## src/rtl/gray_counter.sv

```systemverilog
// Registered binary/Gray up-down counter with wrap pulse and synchronous load,
// plus a synchronised Gray-to-binary decode path for a pointer from another clock domain.
module gray_counter #(
  parameter int WIDTH       = 4,
  parameter int SYNC_STAGES = 2
) (
  input  logic             clk,
  input  logic             rst_n,
  input  logic             en,
  input  logic             up,
  input  logic             load,
  input  logic [WIDTH-1:0] load_bin,
  output logic [WIDTH-1:0] bin_out,
  output logic [WIDTH-1:0] gray_out,
  output logic             wrap,
  input  logic [WIDTH-1:0] remote_gray_in,
  output logic [WIDTH-1:0] remote_bin_out,
  output logic             remote_valid
);

  localparam logic [WIDTH-1:0] ALL_ONES    = {WIDTH{1'b1}};
  localparam logic [WIDTH-1:0] ONE         = {{(WIDTH-1){1'b0}}, 1'b1};
  localparam logic [2:0]       VALID_LIMIT = 3'(SYNC_STAGES + 1);

  logic [WIDTH-1:0] bin_q, bin_d;
  logic [WIDTH-1:0] gray_q, gray_d;
  logic             wrap_q, wrap_d;

  logic [WIDTH-1:0] sync_q [SYNC_STAGES];
  logic [WIDTH-1:0] remote_bin_q, remote_bin_d;
  logic [2:0]       vcnt_q, vcnt_d;

  // Load beats enable; the Gray code is computed from the next binary value so
  // both registers update together and gray_out never passes through a decoder.
  always_comb begin
    bin_d  = bin_q;
    wrap_d = 1'b0;
    if (load) begin
      bin_d = load_bin;
    end else if (en) begin
      if (up) begin
        bin_d  = bin_q + ONE;
        wrap_d = (bin_q == ALL_ONES);
      end else begin
        bin_d  = bin_q - ONE;
        wrap_d = (bin_q == '0);
      end
    end
    gray_d = bin_d ^ (bin_d >> 1);
  end

  always_ff @(posedge clk or negedge rst_n) begin
    if (!rst_n) begin
      bin_q  <= '0;
      gray_q <= '0;
      wrap_q <= 1'b0;
    end else begin
      bin_q  <= bin_d;
      gray_q <= gray_d;
      wrap_q <= wrap_d;
    end
  end

  // Binary bit i is the XOR of all Gray bits at or above i.
  always_comb begin
    remote_bin_d = '0;
    for (int i = 0; i < WIDTH; i++) begin
      remote_bin_d[i] = ^(sync_q[SYNC_STAGES-1] >> i);
    end
  end

  always_comb begin
    vcnt_d = vcnt_q;
    if (vcnt_q != VALID_LIMIT) vcnt_d = vcnt_q + 3'd1;
  end

  always_ff @(posedge clk or negedge rst_n) begin
    if (!rst_n) begin
      for (int s = 0; s < SYNC_STAGES; s++) sync_q[s] <= '0;
      remote_bin_q <= '0;
      vcnt_q       <= '0;
    end else begin
      sync_q[0] <= remote_gray_in;
      for (int s = 1; s < SYNC_STAGES; s++) sync_q[s] <= sync_q[s-1];
      remote_bin_q <= remote_bin_d;
      vcnt_q       <= vcnt_d;
    end
  end

  // remote_valid is a level with no ready: once high, remote_bin_out carries a
  // meaningful decoded pointer every cycle until the next reset.
  assign remote_valid   = (vcnt_q == VALID_LIMIT);
  assign remote_bin_out = remote_bin_q;
  assign bin_out        = bin_q;
  assign gray_out       = gray_q;
  assign wrap           = wrap_q;

endmodule

```

## config.mk

```make
export PLATFORM = ihp-sg13g2
export DESIGN_NAME = gray_counter
export DESIGN_NICKNAME = d
export VERILOG_FILES = /design/src/rtl/gray_counter.sv
export SDC_FILE = /design/constraint.sdc
export NUM_CORES = 1
export LEC_CHECK = 0
export BUFFER_PORTS_ARGS = -buffer_cell sg13g2_buf_4
export CAP_MARGIN = 20
export CORE_MARGIN = 20
export CORE_UTILIZATION = 34
export CTS_BUF_LIST = sg13g2_buf_16
export DETAILED_ROUTE_END_ITERATION = 12
export PLACE_DENSITY = 0.68
export SLEW_MARGIN = 20
export SYNTH_ARGS = -nofsm -noshare
export SYNTH_HDL_FRONTEND = slang
export SYNTH_SLANG_ARGS = --single-unit
export TNS_END_PERCENT = 10
```

## constraint.sdc

```tcl
create_clock -name clk -period 2.1 [get_ports clk]
set_input_delay 0.42 -clock clk [delete_from_list [all_inputs] [get_ports clk]]
set_output_delay 0.42 -clock clk [all_outputs]
set_load 0.01 [all_outputs]
```

== Yosys cells after proc, flatten, opt, wreduce, memory -nomap -nowiden ==
Index checks and enable logic that the tools add are counted.

* $add $sub $neg: 3
* Eq/ne operators: 3
* Multiplexer cells: 6
* Bitwise operators: 1
* Reductions and logical operators: 5

{| class="wikitable"
|+ Operators with widths
! cell !! count
|-
| $reduce_xor A4 Y1 || 4
|-
| $mux W4 || 3
|-
| $add A4 B1 Y4 const B || 1
|-
| $eq A4 B4 Y1 const B || 1
|-
| $logic_not A4 Y1 || 1
|-
| $sub A4 B1 Y4 const B || 1
|-
| $xor A4 B3 Y4 || 1
|-
| $add A3 B1 Y3 const B || 1
|-
| $eq A3 B2 Y1 const B || 1
|-
| $mux W1 || 3
|-
| $ne A3 B2 Y1 const B || 1
|}

* Flip-flop bits (word level): 24
* Input bits: 13
* Word-level logic and storage cells: 25

== Logic depth before layout (Yosys ltp) ==
Gate-level depths: netlist of run 1.

* Word-level depth: 5
* Mapped depth: 5
* Gate-level depth less buffers: 5

== Worst setup path after synthesis of run 1 ==
OpenSTA, ideal clock, no wires.

* Path type: input to register
* From: in up
* To: reg gray_q[2] (netlist: gray_out[2])
* Library setup time: 0.122 ns
* Arrival time: 0.990 ns
* Required time: 1.978 ns
* Path slack: 0.988 ns
* Cell stages on the path: 5
* Buffers on the path: 0
* Cell sequence: nor4_2 o21ai_1 xnor2_1 xor2_1 mux2_1

* Longest elaborated chain between the ends: 4

{| class="wikitable"
|+ Ends and longest elaborated chain
! element !! RTL line !! text
|-
| start, declared || 10 || <nowiki>input logic up,</nowiki>
|-
| $mux W4 || 41 || <nowiki>if (up) begin</nowiki>
|-
| $mux W4 || 40 || <nowiki>end else if (en) begin</nowiki>
|-
| $mux W4 || 38 || <nowiki>if (load) begin</nowiki>
|-
| $xor A4 B3 Y4 || 49 || <nowiki>gray_d = bin_d ^ (bin_d >> 1);</nowiki>
|-
| net gray_d[2] || 26 || <nowiki>logic [WIDTH-1:0] gray_q, gray_d;</nowiki>
|-
| end signal, assigned || 59 || <nowiki>gray_q <= gray_d;</nowiki>
|-
| end, declared || 26 ||
|}

The timed path passes the listed nets, and every way through them passes these cells.
A chain may end at the register's enable or synchronous reset.

== Final worst setup path of run 1 ==
Same ends and word-level chain as after synthesis.

==> flow_metrics.py, run 1 <==
metrics = {
    "power_and_ir_drop": {
        "switching_share_pct": 14.96,
        "p_comb_share_pct": 10.0,
        "p_int_w": 0.001061,
        "leakage_nw": 153.9,
        "peakVddDrop_mv": 3.283,
        "p_switching_w": 0.0001866,
        "pwr-share-seq_pct": 52.5,
        "power_density_nw_per_um2": 568.9,
        "p_clk_share_pct": 37.5,
    },
    "global_route": {
        "grt_pass1_wl_um": 3837,
        "grt_overflow_total": 0,
        "grt_pass1_vias": 552,
        "grt.total_usage_pct": 3.133,
        "grt_max_degree": 9,
        "antenna_found_initial": 0,
    },
    "critical_path": {
        "cp.arrival_ps": 1140,
        "worst-path-max-fanout": 5,
        "crit_type": "in2reg",
        "endpoint_kind": "flip-flop",
        "required_ps": 2110,
        "cp-start-kind": "input port",
    },
    "synthesis": {
        "ys_warn_count": 1,
        "synth_top_area_share_pct": 71.13,
        "syn_avg_cell_area_um2": 25.55,
        "synth_cell_types": 18,
        "syn_inst": 62,
        "ys_ff_latch": 23,
        "synthTopCellsByArea": "dfrbpq_1, xor2_1, xnor2_1, mux2_1, o21ai_1",
        "ys_seq_area_share_pct": 71.13,
        "synth_top_cell_by_area": "dfrbpq_1",
        "synth_nets": 75,
        "synth_area_um2": 1584,
    },
    "sta": {
        "worst_slack_ps": 968.8,
        "drv_fanout": 0,
        "fmax_mhz": 884.0,
        "min_period_ps": 1131,
        "period_share_pct": 53.87,
        "rsz0062_at_grt": "no",
        "slew_violations": 0,
        "relSlewSlack_pct": 92.05,
        "hold_viol": 0,
        "setup_tns_ps": 0,
        "finClkSkew_ps": 1.323,
        "setup_violations": 0,
        "tightest_slew_ps": 199.3,
    },
    "layout": {
        "fill_cells": 236,
        "utilization_pct": 50.44,
        "multi_input_area_um2": 430.0,
        "seq_area_um2": 1127,
        "final_cell_mix": "buf_4, dfrbpq_1, xor2_1, o21ai_1",
        "drive_gt1_share_pct": 33.68,
        "mostFrequentLayoutCell": "buf_4",
        "area_growth_pct": 38.49,
        "layout.nets": 109,
        "antennaDiodeCount": 0,
    },
    "floorplan": {
        "ioPinCount": 27,
        "start_util_pct": 36.42,
        "rows": 17,
        "tap_cells": 0,
        "core_um2": 4349,
        "chipWidth_um": 108.3,
        "fp.dieH_um": 108.3,
        "die_area_um2": 11720,
    },
    "detailed_routing": {
        "drt-initial-drc-count": 25,
        "wl_per_cell_um": 24.68,
        "vias_per_cell": 5.295,
        "drtAntennaViolNets": 0,
        "drc": 0,
        "dr_total_vias": 503,
        "drt_pass1_iterations": 3,
        "routed_wl_um": 2345,
    },
    "clocking": {
        "cts_made_buffers": 5,
        "cts_tree": "done",
        "clock_path_buffers": 2,
        "ctsResizeCount": 0,
        "post-cts-setup-buffer-count": 0,
        "htree_levels": 2,
        "worstSkewPairLatency_ps": 130,
        "ctsHoldBuffers": 0,
        "numClockSinks": 23,
        "clk_pin_slew_ps": 20,
        "clockRootBuffer": "buf_16",
    },
    "placement": {
        "hpwl_um": 1838,
        "place.gp.congestion": 0.5091,
        "io_buffers": 26,
        "place_ws_ps": 837.1,
    },
    "min_path": {
        "hold_path_class": "reg2reg",
    },
    "run_status": {
        "outcome": "complete, no violations",
    },
    "job": {
        "cap_violations": 0,
    },
}
[synth_stat cells (all sizes together)]
cell type and number:
dfrbpq 23, xor2 8, o21ai 6, nand2 5, xnor2 4, mux2 3, buf 2, nand2b 2
a21oi 1, and2 1, and3 1, and4 1, inv 1, nand3 1, nor2 1, nor3 1
nor4 1
[through the flow]
step,cell area [µm²],power (W),hold WS (ps),instances
after floorplan,1584,0.0007076,183.6,62
final,2194,0.001248,189.4,95
after detailed placement,1961,0.0007870,184.2,89
after global placement,1961,0.0007854,184.8,89
after CTS,2194,0.001262,189.7,95
after global routing,2194,0.001291,185.6,95
[path summary, 6_finish.rpt]
path,from,endpoint,slack [ps],cells past startpoint
max,up,gray_out[2],970,6
min,sync_q[4],sync_q[0],190,0
max reg2reg,bin_out[0],gray_out[2],1050,5
min reg2reg,sync_q[4],sync_q[0],190,0
max in group asynchronous,rst_n,sync_q[4],1140,3
min in group asynchronous,rst_n,wrap,460,1
[cell type report]
type | count | share of cell area, %
repair buffers | 29 | 18.20
flip-flops and latches | 23 | 51.36
clock buffers | 5 | 10.34
multi-input cells | 36 | 19.60
clock inverters | 1 | 0.2481
inverters | 1 | 0.2481
[worst max-delay path, cell delays in order]
cell	delay, ps
buf_4	70
nor4_2	180
o21ai_1	110
xnor2_1	130
xor2_1	110
mux2_1	120
[per-layer routing]
metal	vias up	global-route usage [%]	routed length, µm
Metal1	291	-	-
Metal2	212	8.050	1274
Metal3	0	4.889	1071
Metal4	0	0	0
Metal5	-	0	0
[state kept, by name (all words and copies together), names as in the netlist]
| name | cells |
|---|---|
| sync_q | 8 |
| vcnt_q | 3 |
| bin_out | 4 |
| gray_out | 3 |
| wrap | 1 |
| remote_bin_out | 4 |
[cells by family after synthesis]
logic type / Yosys count / share of synthesized area, %
xor gates and xnor gates: 12 / 11.00
DFF: 23 / 71.13
buffers and inverters: 3 / 1.718
muxes: 3 / 3.436
AOI/OAI and AO/OA: 7 / 4.009
and+or+nand+nor: 14 / 8.706
[power by group through the flow]
stage / clock (W) / combinational [W] / sequential, W
6_report: 0.000468 / 0.000125 / 0.000655
3_3_place_gp: 0 / 0.000128 / 0.000657
5_1_grt: 0.000494 / 0.000137 / 0.000660
2_1_floorplan: 0 / 0.0000452 / 0.000662
4_1_cts: 0.000477 / 0.000129 / 0.000656
3_5_place_dp: 0 / 0.000129 / 0.000658
(Power assumes the default switching activity.)
==> run 2, diff against run 1 <==
ABC_AREA = 1   (was not set)
PLACE_DENSITY = 0.67   (was 0.68)
clock period = 1.1 ns   (was 2.1 ns; I/O delays follow)
==> run 2 against run 1 <==
  * Sequential power increased by 86%
  * Via count increased by 31%
  * Critical path depth increased by 2
  * Sequential share of layout area decreased by 3.3 points
  * Register-to-register slack worse by 910 ps
  * Flip-flop and latch count is the same
  * Final cell count grew 28%
  * Power up 89%
  * Global-route usage increased by 0.18 points
  * Critical endpoint unchanged
  * Largest power group unchanged
==> flow_metrics.py, run 2 <==
metrics = {
    "floorplan": {
        "tap_cells": 0,
        "die_area_um2": 12340,
        "start_util_pct": 35.79,
        "chipWidth_um": 111.1,
        "core_um2": 4801,
        "ioPinCount": 27,
        "fp.dieH_um": 111.1,
        "rows": 18,
    },
    "layout": {
        "mostFrequentLayoutCell": "buf_4",
        "fill_cells": 277,
        "largest_register_ff_count": 8,
        "multi_input_area_um2": 522.5,
        "drive_gt1_share_pct": 30.33,
        "layout.nets": 136,
        "antennaDiodeCount": 0,
        "seq_area_um2": 1127,
        "fin_area_um2": 2342,
        "regMostFlops": "sync_q",
        "area_growth_pct": 36.33,
        "final_cell_mix": "buf_4, dfrbpq_1, nand2_1, nand3_1, inv_1",
    },
    "clocking": {
        "ctsResizeCount": 0,
        "cts_tree": "done",
        "htree_levels": 2,
        "numClockSinks": 23,
        "cts_made_buffers": 5,
        "clk_pin_slew_ps": 20,
        "worstSkewPairLatency_ps": 130,
        "clockRootBuffer": "buf_16",
        "post-cts-setup-buffer-count": 0,
        "clock_path_buffers": 2,
        "ctsHoldBuffers": 0,
    },
    "global_route": {
        "antenna_found_initial": 0,
        "grt_max_degree": 9,
        "grt_pass1_vias": 706,
        "grt.total_usage_pct": 3.315,
        "grt_overflow_total": 0,
        "grt_pass1_wl_um": 4348,
    },
    "critical_path": {
        "worst-path-max-fanout": 6,
        "cp-start-kind": "flip-flop",
        "cp.arrival_ps": 980,
        "crit_type": "reg2reg",
        "endpoint_kind": "flip-flop",
        "required_ps": 1120,
    },
    "power_and_ir_drop": {
        "switching_share_pct": 15.61,
        "leakage_nw": 172.7,
        "pwr-share-seq_pct": 51.9,
        "peakVddDrop_mv": 4.583,
        "p_int_w": 0.001990,
        "p_switching_w": 0.0003682,
        "p_clk_share_pct": 38.0,
        "p_comb_share_pct": 10.1,
        "power_density_nw_per_um2": 1007,
    },
    "synthesis": {
        "syn_inst": 88,
        "synthTopCellsByCount": "dfrbpq_1, nand2_1, nand3_1",
        "ys_warn_count": 1,
        "dominantRegCellSynth": "dfrbpq_1",
        "synthTopCellsByArea": "dfrbpq_1, nand2_1, nand3_1, xnor2_1, a21oi_1",
        "yosysMostFrequentCell": "dfrbpq_1",
        "synth_top_cell_by_area": "dfrbpq_1",
        "synth_nets": 101,
        "ys_ff_latch": 23,
        "synth_cell_types": 16,
        "synth_area_um2": 1718,
        "ys_seq_area_share_pct": 65.58,
        "syn_avg_cell_area_um2": 19.53,
        "synth_top_area_share_pct": 65.58,
    },
    "job": {
        "cap_violations": 0,
    },
    "sta": {
        "period_share_pct": 87.69,
        "hold_viol": 0,
        "finClkSkew_ps": 1.252,
        "tightest_slew_ps": 228.3,
        "rsz0062_at_grt": "no",
        "slew_violations": 0,
        "worst_hold_slack_ps": 176.7,
        "drv_fanout": 0,
        "min_period_ps": 964.6,
        "setup_tns_ps": 0,
        "relSlewSlack_pct": 90.90,
        "setup_violations": 0,
        "fmax_mhz": 1037,
    },
    "placement": {
        "io_buffers": 26,
        "placed_area_um2": 2110,
        "place.gp.congestion": 0.4884,
        "hpwl_um": 2175,
    },
    "detailed_routing": {
        "drt-initial-drc-count": 77,
        "dr_total_vias": 660,
        "drc": 0,
        "drtAntennaViolNets": 0,
        "drt_pass1_iterations": 4,
        "wl_per_cell_um": 21.64,
        "routed_wl_um": 2640,
        "vias_per_cell": 5.410,
    },
    "run_status": {
        "outcome": "complete, no violations",
    },
    "min_path": {
        "hold_path_class": "in2reg",
    },
}
run 2: changes by cell type after synthesis, moves of 3 or more:
| cell | delta |
|---|---|
| nand3_1 | +9 |
| nand2_1 | +9 |
| mux2_1 | -3 |
| o21ai_1 | -4 |
| xor2_1 | -4 |
| inv_1 | +7 |
| nand2_2 | +3 |
| a21oi_1 | +6 |
run 2: final cells by class:
cell class | instances | share of cell area (%)
repair buffers | 29 | 17.04
flip-flops and latches | 23 | 48.10
clock buffers | 5 | 9.682
inverters | 10 | 2.634
clock inverters | 1 | 0.2324
multi-input cells | 54 | 22.31
run 2: metrics by stage:
| stage | power [W] | utilization [%] | setup slack [ps] | cells |
|---|---|---|---|---|
| 3_5_place_dp | 0.001473 | 43.95 | 61.41 | 116 |
| 6_report | 0.002358 | 48.79 | 135.4 | 122 |
| 5_1_grt | 0.002436 | 48.79 | 29.60 | 122 |
| 3_3_place_gp | 0.001468 | 43.95 | 113.7 | 116 |
| 2_1_floorplan | 0.001330 | - | 228.1 | 88 |
| 4_1_cts | 0.002380 | 48.79 | 130.8 | 122 |
run 2: worst paths after layout:
path,startpoint,endpoint,slack [ps],depth (start not counted)
setup / recovery,bin_out[0],gray_out[2],140,8
hold / removal,remote_gray_in[2],sync_q[6],180,1
setup reg to reg,bin_out[0],gray_out[2],140,8
hold reg to reg,sync_q[4],sync_q[0],190,0
max in group asynchronous,rst_n,bin_out[0],540,2
min in group asynchronous,rst_n,remote_bin_out[3],270,1
run 2: kinds of logic after synthesis:
group | share of synthesized area [%]
xor gates and xnor gates | 8.448
buffers and inverters | 4.013
and+or+nand+nor | 17.21
AOI/OAI and AO/OA | 4.752
DFF | 65.58
run 2: critical path: stages, from the launching register on:
cell and delay [ps]:
dfrbpq_1 230, nor2_2 90, nand3_1 90, o21ai_1 110, nand2_2 100, nand2_1 40, nand3_1 90, nand3_1 50
nand2_1 50
run 2: routing by layer:
metal | track usage, % | vias up | routed length (µm) | share of wire, %
Metal5 | 0 | - | 0 | 0
Metal4 | 0 | 0 | 31 | 1.2
Metal1 | - | 371 | - | -
Metal2 | 8.491 | 282 | 1425 | 54
Metal3 | 5.199 | 7 | 1183 | 45
run 2: power by group through the flow:
stage / Clock, W / Combinational, W / Sequential (W)
after floorplan: 0 / 0.0000909 / 0.00124
after global placement: 0 / 0.000238 / 0.00123
after global routing: 0.000941 / 0.000266 / 0.00123
after CTS: 0.000910 / 0.000245 / 0.00122
final: 0.000896 / 0.000238 / 0.00122
after detailed placement: 0 / 0.000243 / 0.00123
==> run 3, diff against run 2 <==
ABC_AREA = not set   (was 1)
PLACE_DENSITY = 0.68   (was 0.67)
==> run 3 against run 2 <==
  * Hold slack hardly changed
  * Clock skew hardly changed
  * Final cell count is 22% lower
  * Flip-flop and latch count stayed put
  * Non-clock buffer count stayed put
  * First-iteration DRC count is 68% lower
  * Die area is 5.0% lower
  * Critical path depth is 3 lower
  * Global-route usage is 0.26 points lower
  * Register-to-register slack hardly changed
  * Sequential share of layout area is 3.3 points higher
  * Power is 1.1% higher
  * Critical endpoint unchanged
==> flow_metrics.py, run 3 (synthesis results as in run 1) <==
metrics = {
    "run_status": {
        "outcome": "complete, no violations",
    },
    "clocking": {
        "worstSkewPairLatency_ps": 130,
        "clockRootBuffer": "buf_16",
        "numClockSinks": 23,
        "clk_pin_slew_ps": 20,
        "cts_tree": "done",
        "cts_made_buffers": 5,
        "htree_levels": 2,
        "ctsHoldBuffers": 0,
        "clock_path_buffers": 2,
    },
    "detailed_routing": {
        "drc": 0,
        "vias_per_cell": 5.463,
        "wl_per_cell_um": 24.04,
        "routed_wl_um": 2284,
        "drt_pass1_iterations": 2,
        "dr_total_vias": 519,
        "drt-initial-drc-count": 25,
        "drtAntennaViolNets": 0,
    },
    "sta": {
        "period_share_pct": 87.87,
        "tightest_slew_ps": 212.4,
        "slew_violations": 0,
        "finClkSkew_ps": 1.069,
        "fmax_mhz": 1035,
        "hold_viol": 0,
        "setup_tns_ps": 0,
        "min_period_ps": 966.6,
        "setup_violations": 0,
        "rsz0062_at_grt": "no",
        "drv_fanout": 0,
        "relSlewSlack_pct": 91.53,
    },
    "floorplan": {
        "die_area_um2": 11720,
        "fp.dieH_um": 108.3,
        "chipWidth_um": 108.3,
        "start_util_pct": 36.42,
        "rows": 17,
        "core_um2": 4349,
        "tap_cells": 0,
        "ioPinCount": 27,
    },
    "layout": {
        "regMostFlops": "sync_q",
        "largest_register_ff_count": 8,
        "fin_area_um2": 2197,
        "utilization_pct": 50.52,
        "layout.nets": 109,
        "fin_cells": 95,
        "final_cell_mix": "buf_4, dfrbpq_1, xor2_1, o21ai_1",
        "area_growth_pct": 38.72,
        "antennaDiodeCount": 0,
        "drive_gt1_share_pct": 35.79,
        "mostFrequentLayoutCell": "buf_4",
    },
    "global_route": {
        "grt_max_degree": 9,
        "grt_pass1_vias": 578,
        "antenna_found_initial": 0,
        "grt.total_usage_pct": 3.055,
        "grt_overflow_total": 0,
        "grt_pass1_wl_um": 3751,
    },
    "critical_path": {
        "required_ps": 1110,
        "cp.arrival_ps": 980,
        "worst-path-max-fanout": 4,
        "endpoint_kind": "flip-flop",
        "cp-start-kind": "flip-flop",
        "crit_type": "reg2reg",
    },
    "min_path": {
        "hold_path_class": "in2reg",
    },
    "power_and_ir_drop": {
        "p_switching_w": 0.0003550,
        "p_int_w": 0.002029,
        "power.total_w": 0.002384,
        "leakage_nw": 154.4,
        "p_comb_share_pct": 10.0,
        "pwr-share-seq_pct": 52.5,
        "switching_share_pct": 14.89,
        "p_clk_share_pct": 37.4,
        "peakVddDrop_mv": 4.242,
        "power_density_nw_per_um2": 1085,
    },
    "placement": {
        "dp_cells": 89,
        "place.gp.congestion": 0.5151,
        "io_buffers": 26,
        "hpwl_um": 1805,
        "placed_area_um2": 1961,
    },
    "job": {
        "cap_violations": 0,
    },
}
==> run 3: cell types whose count changed in the layout (fill, tap and decap cells not counted), sizes merged, moves of 2 or more <==
cell and change:
nand3 -9, inv -9, nor2 -3, o21ai +4, a21oi -6, mux2 +3, nand2 -12, xnor2 -2
xor2 +4
==> run 3: worst paths after layout <==
check                                   from     endpoint  slack (ps)  depth (start not counted)
max in group asynchronous              rst_n    sync_q[4]         540                          2
max reg2reg                       bin_out[2]  gray_out[2]         130                          5
min reg2reg                        sync_q[6]    sync_q[2]         190                          0
min in group asynchronous              rst_n    vcnt_q[0]         280                          1
max                               bin_out[2]  gray_out[2]         130                          5
min                        remote_gray_in[3]    sync_q[7]         180                          1
==> run 3: layer usage <==
layer,wire length (µm),up-vias,track usage (%)
Metal5,0,-,0
Metal4,0,0,0
Metal1,-,292,-
Metal3,1085,0,5.009
Metal2,1198,227,7.524
==> run 3: cell type report <==
class	count	area, µm²
Sequential cell	23	1130
Fill cell	236	2152
Clock inverter	1	5.443
Inverter	1	5.443
Timing Repair Buffer	29	399.2
Multi-Input combinational cell	36	430.0
Clock buffer	5	226.8
==> run 3: worst max-delay path, stage by stage (launching register included) <==
cell and delay (ps):
dfrbpq_1 210, nor4_2 180, o21ai_1 110, xnor2_1 130
xor2_1 110, mux2_1 120
==> run 3: what timing repair did <==
| item | CTS | global route |
|---|---|---|
| gates resized for setup | 0 | 2 |
| endpoints found under the setup margin | 0 | 1 |
| setup buffers | 0 | 0 |
==> run 3: metrics by stage <==
stage,setup slack (ps),hold WS [ps]
2_1_floorplan,128.0,183.6
3_3_place_gp,62.93,185.1
3_5_place_dp,48.04,184.5
4_1_cts,68.53,171.5
5_1_grt,22.03,167.1
6_report,133.4,177.1
==> run 3: power groups by stage <==
| stage | clock (W) | combinational [W] | sequential, W |
|---|---|---|---|
| finish | 0.000892 | 0.000239 | 0.00125 |
| global route | 0.000936 | 0.000264 | 0.00126 |
| CTS | 0.000907 | 0.000246 | 0.00125 |
| detailed placement | 0 | 0.000246 | 0.00126 |
| global placement | 0 | 0.000245 | 0.00125 |
| floorplan | 0 | 0.0000862 | 0.00126 |
